**src/rtl/sb_pkt_pkg.sv**
```systemverilog
// Shared types for the switchboard packet arbiter: destination width, arbiter
// FSM states and a beat-struct macro that takes the data width at the use site.
`ifndef SB_PKT_PKG_SV
`define SB_PKT_PKG_SV

`define SB_PKT_BEAT_T(dw) struct packed { \
  logic [(dw)-1:0]                  data; \
  logic [sb_pkt_pkg::SB_DEST_W-1:0] dest; \
  logic                             last; \
}

package sb_pkt_pkg;

  localparam int SB_DEST_W = 32;

  typedef enum logic {
    SB_ARB_IDLE   = 1'b0,
    SB_ARB_LOCKED = 1'b1
  } sb_arb_state_e;

  // Index width for n inputs; a single input still gets one bit.
  function automatic int sb_idx_w(int n);
    return (n > 1) ? $clog2(n) : 1;
  endfunction

endpackage

`endif

```
**src/rtl/sb_pkt_arbiter_if.sv**
```systemverilog
// Stream bundle between N switchboard sources, the arbiter and the queue-transmit
// stage. The master drives the inputs and out_ready; the slave is the arbiter.
interface sb_pkt_arbiter_if #(
  parameter int N  = 2,
  parameter int DW = 416
);
  import sb_pkt_pkg::*;

  logic [N*DW-1:0]        in_data;
  logic [N*SB_DEST_W-1:0] in_dest;
  logic [N-1:0]           in_last;
  logic [N-1:0]           in_valid;
  logic [N-1:0]           in_ready;
  logic [DW-1:0]          out_data;
  logic [SB_DEST_W-1:0]   out_dest;
  logic                   out_last;
  logic                   out_valid;
  logic                   out_ready;

  modport master (
    output in_data, in_dest, in_last, in_valid, out_ready,
    input  in_ready, out_data, out_dest, out_last, out_valid
  );

  modport slave (
    input  in_data, in_dest, in_last, in_valid, out_ready,
    output in_ready, out_data, out_dest, out_last, out_valid
  );
endinterface

```
**src/rtl/sb_pkt_fifo2.sv**
```systemverilog
// Two-entry FIFO holding whole beats; the head is read straight from a register
// so the output carries no combinational path from any input.
module sb_pkt_fifo2 #(
  parameter type beat_t = logic
) (
  input  logic       clk,
  input  logic       nreset,
  input  logic       push_i,
  input  beat_t      push_beat_i,
  input  logic       pop_i,
  output beat_t      head_o,
  output logic       valid_o,
  output logic [1:0] count_o
);

  beat_t      mem_q [2];
  logic       wr_ptr_q;
  logic       rd_ptr_q;
  logic [1:0] count_q;
  logic [1:0] count_d;
  logic       do_push;
  logic       do_pop;

  // A full buffer refuses a push even when the head leaves in the same cycle.
  assign do_push = push_i && (count_q != 2'd2);
  assign do_pop  = pop_i && (count_q != 2'd0);

  always_comb begin
    count_d = count_q;
    case ({do_push, do_pop})
      2'b10:   count_d = count_q + 2'd1;
      2'b01:   count_d = count_q - 2'd1;
      default: count_d = count_q;
    endcase
  end

  always_ff @(posedge clk or negedge nreset) begin
    if (!nreset) begin
      mem_q[0] <= '0;
      mem_q[1] <= '0;
      wr_ptr_q <= 1'b0;
      rd_ptr_q <= 1'b0;
      count_q  <= 2'd0;
    end else begin
      if (do_push) begin
        mem_q[wr_ptr_q] <= push_beat_i;
        wr_ptr_q        <= ~wr_ptr_q;
      end
      if (do_pop) begin
        rd_ptr_q <= ~rd_ptr_q;
      end
      count_q <= count_d;
    end
  end

  assign head_o  = mem_q[rd_ptr_q];
  assign valid_o = (count_q != 2'd0);
  assign count_o = count_q;

endmodule

```
**src/rtl/sb_pkt_arbiter.sv**
```systemverilog
// Packet-aware round-robin arbiter: a grant is held from the first beat of a
// packet to its last beat, and the merged stream passes through a 2-entry buffer.
module sb_pkt_arbiter
  import sb_pkt_pkg::*;
#(
  parameter int N  = 2,
  parameter int DW = 416
) (
  input logic             clk,
  input logic             nreset,
  sb_pkt_arbiter_if.slave bus
);

  localparam int IW = sb_idx_w(N);

  typedef `SB_PKT_BEAT_T(DW) beat_t;

  sb_arb_state_e  state_q;
  logic [IW-1:0]  grant_q;
  logic [IW-1:0]  rr_ptr_q;
  logic [IW-1:0]  rr_ptr_d;
  logic [IW-1:0]  winner;
  logic [IW-1:0]  sel;
  logic           any_valid;
  logic           space;
  logic           grant_en;
  logic           accept;
  logic           pop;
  logic           out_valid;
  logic [1:0]     count;
  beat_t          push_beat;
  beat_t          head_beat;

  function automatic logic [IW-1:0] rr_idx(logic [IW-1:0] base, int k);
    int s;
    s = int'(base) + k;
    if (s >= N) s = s - N;
    return IW'(s);
  endfunction

  // Walk the search order backwards so the last hit is the first valid
  // input at or after rr_ptr.
  always_comb begin
    winner    = '0;
    any_valid = 1'b0;
    for (int k = N - 1; k >= 0; k--) begin
      if (bus.in_valid[rr_idx(rr_ptr_q, k)]) begin
        winner    = rr_idx(rr_ptr_q, k);
        any_valid = 1'b1;
      end
    end
  end

  assign sel      = (state_q == SB_ARB_LOCKED) ? grant_q : winner;
  assign space    = (count != 2'd2);
  // While locked the granted input keeps its ready even if it drops valid.
  assign grant_en = nreset && space && ((state_q == SB_ARB_LOCKED) || any_valid);

  for (genvar gi = 0; gi < N; gi++) begin : g_ready
    assign bus.in_ready[gi] = grant_en && (sel == IW'(gi));
  end

  assign accept         = |(bus.in_ready & bus.in_valid);
  assign push_beat.data = bus.in_data[int'(sel)*DW +: DW];
  assign push_beat.dest = bus.in_dest[int'(sel)*SB_DEST_W +: SB_DEST_W];
  assign push_beat.last = bus.in_last[sel];
  assign rr_ptr_d       = (sel == IW'(N - 1)) ? '0 : sel + 1'b1;

  always_ff @(posedge clk or negedge nreset) begin
    if (!nreset) begin
      state_q  <= SB_ARB_IDLE;
      grant_q  <= '0;
      rr_ptr_q <= '0;
    end else if (accept) begin
      if (push_beat.last) begin
        state_q  <= SB_ARB_IDLE;
        rr_ptr_q <= rr_ptr_d;
      end else begin
        state_q <= SB_ARB_LOCKED;
        grant_q <= sel;
      end
    end
  end

  assign pop = out_valid && bus.out_ready;

  sb_pkt_fifo2 #(
    .beat_t (beat_t)
  ) u_fifo (
    .clk         (clk),
    .nreset      (nreset),
    .push_i      (accept),
    .push_beat_i (push_beat),
    .pop_i       (pop),
    .head_o      (head_beat),
    .valid_o     (out_valid),
    .count_o     (count)
  );

  assign bus.out_valid = out_valid;
  assign bus.out_data  = head_beat.data;
  assign bus.out_dest  = head_beat.dest;
  assign bus.out_last  = head_beat.last;

endmodule

```
**src/flat_wrapper.sv**
```systemverilog
// flat-port wrapper written by rule: the top's interface ports become plain ports
module sb_pkt_arbiter_flat import sb_pkt_pkg::*;
#(
  parameter int N  = 2,
  parameter int DW = 416
)
  (clk, nreset, bus_in_data, bus_in_dest, bus_in_last, bus_in_valid, bus_out_ready, bus_in_ready, bus_out_data, bus_out_dest, bus_out_last, bus_out_valid);
  sb_pkt_arbiter_if #(.N(N), .DW(DW)) bus_i ();
  input logic clk;
  input logic nreset;
  input wire logic [$bits(bus_i.in_data)-1:0] bus_in_data;
  input wire logic [$bits(bus_i.in_dest)-1:0] bus_in_dest;
  input wire logic [$bits(bus_i.in_last)-1:0] bus_in_last;
  input wire logic [$bits(bus_i.in_valid)-1:0] bus_in_valid;
  input wire logic [$bits(bus_i.out_ready)-1:0] bus_out_ready;
  output wire logic [$bits(bus_i.in_ready)-1:0] bus_in_ready;
  output wire logic [$bits(bus_i.out_data)-1:0] bus_out_data;
  output wire logic [$bits(bus_i.out_dest)-1:0] bus_out_dest;
  output wire logic [$bits(bus_i.out_last)-1:0] bus_out_last;
  output wire logic [$bits(bus_i.out_valid)-1:0] bus_out_valid;
  assign bus_i.in_data = bus_in_data;
  assign bus_i.in_dest = bus_in_dest;
  assign bus_i.in_last = bus_in_last;
  assign bus_i.in_valid = bus_in_valid;
  assign bus_i.out_ready = bus_out_ready;
  assign bus_in_ready = bus_i.in_ready;
  assign bus_out_data = bus_i.out_data;
  assign bus_out_dest = bus_i.out_dest;
  assign bus_out_last = bus_i.out_last;
  assign bus_out_valid = bus_i.out_valid;
  sb_pkt_arbiter #(.N(N), .DW(DW)) u_core (.clk(clk), .nreset(nreset), .bus(bus_i));
endmodule
```
**config.mk**
```make
export PLATFORM = ihp-sg13g2
export DESIGN_NAME = sb_pkt_arbiter_flat
export DESIGN_NICKNAME = d
export VERILOG_FILES = /design/src/rtl/sb_pkt_pkg.sv /design/src/rtl/sb_pkt_arbiter_if.sv /design/src/rtl/sb_pkt_fifo2.sv /design/src/rtl/sb_pkt_arbiter.sv /design/src/flat_wrapper.sv
export SDC_FILE = /design/constraint.sdc
export NUM_CORES = 2
export LEC_CHECK = 0
export ABC_AREA = 1
export BUFFER_PORTS_ARGS = -buffer_cell sg13g2_buf_2
export CORE_ASPECT_RATIO = 1.1
export CORE_UTILIZATION = 40
export CTS_BUF_LIST = sg13g2_buf_4 sg13g2_buf_8
export DETAILED_ROUTE_END_ITERATION = 10
export GPL_TIMING_DRIVEN = 0
export PLACE_DENSITY = 0.6
export SYNTH_ARGS = -nofsm -noshare
export SYNTH_HDL_FRONTEND = slang
export SYNTH_SLANG_ARGS = --single-unit
```
**constraint.sdc**
```tcl
create_clock -name clk -period 2.9 [get_ports clk]
set_input_delay 0.145 -clock clk [delete_from_list [all_inputs] [get_ports clk]]
set_output_delay 0.145 -clock clk [all_outputs]
set_load 0.01 [all_outputs]
```
==> summary.md <==
| Metric | Value |
|---|---|
| R2R Path Start | `u_core.state_q` |
| Yosys reg bits | `about 910` |
| Final Instance Area | `about 120000 sq um` |
| Arrival time worst endpoint | `2.37 ns` |
| Yosys warning total | `1` |
| CTS clk-pin slew, worst paths | `0.03 ns` |
| Hold Path Class | `input port to register` |
| Setup TNS | `0 ns` |
| Chip height | `about 530 um` |
| Antenna Nets Post-Route | `0` |
| Layout net count | `9188` |
| IO Pins | `between 1000 and 1500` |
| Worst-margin pin slew | `~0.53 ns` |
| Startpoint types | `register` |
| CP endpoint kind | `primary output` |
| Max FO, Critical Path | `8` |
| Num CTS Buffers | `around 160` |
| Final Util | `roughly 56%` |
| Top cell type's share of synthesized area | `about half` |
| Top cells by area, synth | `dfrbpq_1 49%, o21ai_1 14%, mux2_1 9.1%` |
| Post-synthesis sequential area ratio | `just under 50%` |
| H-tree levels | `5` |
| Total Die Area | `259000 sq um` |
| P_int | `slightly above 40 mW` |
| Sw frac | `33.2%` |
| Starting Density | `40.5%` |
| Tapcells | `0` |
| Rows | `130` |
| Metal3 WL | `162000 um` |
| Port Buffers | `approximately 1400` |
| Setup WS pre-CTS | `-0.107 ns` |
| Setup ws final | `0.387 ns` |
| CTS Root Cell | `buf_8` |
| Vias per cell | `5.95` |
| Worst-Skew Late Latency | `between 0.4 and 0.5 ns` |
| CP Class | `register to primary output` |
| Peak supply drop | `14.3 mV` |
| Max-cap violations | `0` |
| Share of cells above drive strength 1 | `around 28%` |
| First-pass GRT wire length | `445000 um` |
| WHS Endpoint | `u_core.u_fifo.mem_q[818]` |
| Leakage | `a little over 7000 nW` |
| Mapped Area | `about 90000 sq um` |
| DR vias | `just under 50000` |
| Mapped Cells | `between 5000 and 6000` |
| Largest net degree at the start of global routing | `17` |
| Gr usage total | `between 10% and 20%` |
| Initial DRC count | `about 3800` |
| DP HPWL | `253000 um` |
| CTS tree | `built` |
| Reg2reg setup slack | `0.45 ns` |
| Syn Nets | `approximately 6300` |
| Register-to-Register Path Depth | `12` |
| Area grow syn2layout | `39.1%` |
| Final Hold Fails | `0` |
| Max-fanout violation count | `1` |
| Chip Width | `about 490 um` |
| CTS sink count | `roughly 900` |
| Synth cell types | `21` |
| Remaining Overflow, GRT | `0` |
| Clock power share | `a little over an eighth` |
| Initial antenna violation count | `4` |
| Core area | `~220000 sq um` |
| Min-delay src | `bus_in_data[336]` |
| Post-Route WL | `about 330000 um` |
| Cell area after placement | `roughly 110000 sq um` |
| WL Metal4 | `around 13000 um` |
| Commonest cells after routing, fill and taps aside | `1373 x buf_2, 1351 x o21ai_1, 928 x dlygate4sd3_1, 910 x inv_1, 905 x dfrbpq_1` |
| Diode count | `0` |
| Avg Cell Area, Syn | `between 15 and 20 sq um` |
| DRT Pass-1 Iters | `5` |
| Finish-stage setup viols | `0` |
| Setup bufs post-CTS | `0` |
| CTS Buffer Depth | `4` |
| Commonest non-fill, non-tap cell in the layout | `buf_2` |
| Max-slew headroom | `78.8%` |
| Fmax | `just under 400 MHz` |
| Residual DRC | `0` |
| Final GP Congestion | `0.646` |
| Hold depth | `4` |
| WP data required | `2.76 ns` |
| Final Critical Period | `about 2.5 ns` |
| Pwr Density | `~500 nW/um^2` |
| Outcome | `complete, but fails checks` |
| Combinational Power Share | `between 40% and 50%` |
| Final period util | `86.7%` |
| Flop pwr share | `roughly 43%` |
| Psw | `a little over 20 mW` |
| Post-synth top area cell | `dfrbpq_1` |
| RSZ-0062 raised after global routing | `false` |
| Metal2 WL | `150000 um` |
| Clk_skew | `0.0138 ns` |
| Wirelength per Cell | `39.3 um` |
| Failing checks | `max-fanout violations` |
| Reg2reg end | `u_core.u_fifo.mem_q[828]` |
| Vias in the first global route | `between 50000 and 60000` |
| Fin. max-slew vios | `0` |
cell type report:
type	instances	area (sq um)
Multi-Input combinational cell	3181	32500
Clock inverter	4	27.2
Timing Repair Buffer	2754	30900
Sequential cell	905	44300
Inverter	910	4970
Clock buffer	177	4170
Fill cell	11811	96700
Buffer	370	7850
power by group through the flow:
| stage | Clock, mW | Sequential (mW) | Combinational (mW) |
|---|---|---|---|
| CTS | 7.99 | 26.6 | 27.2 |
| global placement | 0 | 27.6 | 23.6 |
| global route | 8.49 | 27.0 | 29.5 |
| finish | 8.06 | 26.7 | 27.5 |
| detailed placement | 0 | 26.8 | 24.9 |
| floorplan | 0 | 26.4 | 13.4 |
layer usage:
metal | share of wire (%) | global-route usage, % | vias to the layer above
Metal3 | 50 | 28.0 | 1694
Metal5 | 0.40 | 0.129 | -
Metal2 | 46 | 34.0 | 24001
Metal4 | 4.1 | 0.612 | 49
Metal1 | - | - | 23611
worst max-delay path, stage by stage (launching register included):
cell	delay, ns
dfrbpq_1	0.17
buf_1	0.23
buf_1	0.33
buf_1	0.16
buf_1	0.24
buf_1	0.18
buf_1	0.26
o21ai_1	0.18
buf_2	0.14
cell usage after synthesis (all sizes together):
cell type and number:
a21oi 1, buf 370, dfrbpq 905, inv 910, mux2 448, nand2 1364
nand2b 1, nand3 4, nand4 2, nor2 6, nor3 1, o21ai 1351
xnor2 3
sequential cells by signal (all words and copies together) (netlist names):
name and flops:
u_core.state_q 1, u_core.grant_q 1, u_core.u_fifo.wr_ptr_q 1, u_core.rr_ptr_q 1, u_core.u_fifo.mem_q 898, u_core.u_fifo.rd_ptr_q 1
u_core.u_fifo.count_o 2
logic make-up (layout without fill, tap and decap cells):
group           after synthesis  in the layout  synth area share, %
simple gates               1378           1378                 13.5
xor+xnor                      3              3               0.0486
mux                         448            448                 9.07
flops                       905            905                 49.4
compound gates             1352           1352                 13.7
buf+inv                    1280           4215                 14.3
timing repair:
action                     CTS  global route
hold buffers               890            38
resized for setup            0             2
setup endpoints to repair    0            17
hold endpoints to repair   852            34
through the flow:
stage | cells | hold WS [ns] | total power [mW]
after floorplan | 5366 | 0.242 | 39.9
after global placement | 6720 | 0.281 | 51.2
after detailed placement | 7186 | 0.288 | 51.6
after CTS | 8257 | 0.000741 | 61.8
after global routing | 8301 | -0.0141 | 65.0
final | 8301 | 0.0793 | 62.2
worst max-delay path by stage:
stage / start / end / depth (start not counted)
after floorplan: u_core.state_q / u_core.u_fifo.mem_q[174] / 15
after global placement: nreset / u_core.u_fifo.mem_q[889] / 1
after detailed placement: nreset / u_core.u_fifo.mem_q[381] / 18
after CTS: u_core.u_fifo.rd_ptr_q / bus_out_data[390] / 7
after global routing: u_core.u_fifo.rd_ptr_q / bus_out_data[323] / 8
final: u_core.u_fifo.rd_ptr_q / bus_out_data[362] / 8
(Power assumes the default switching activity.)
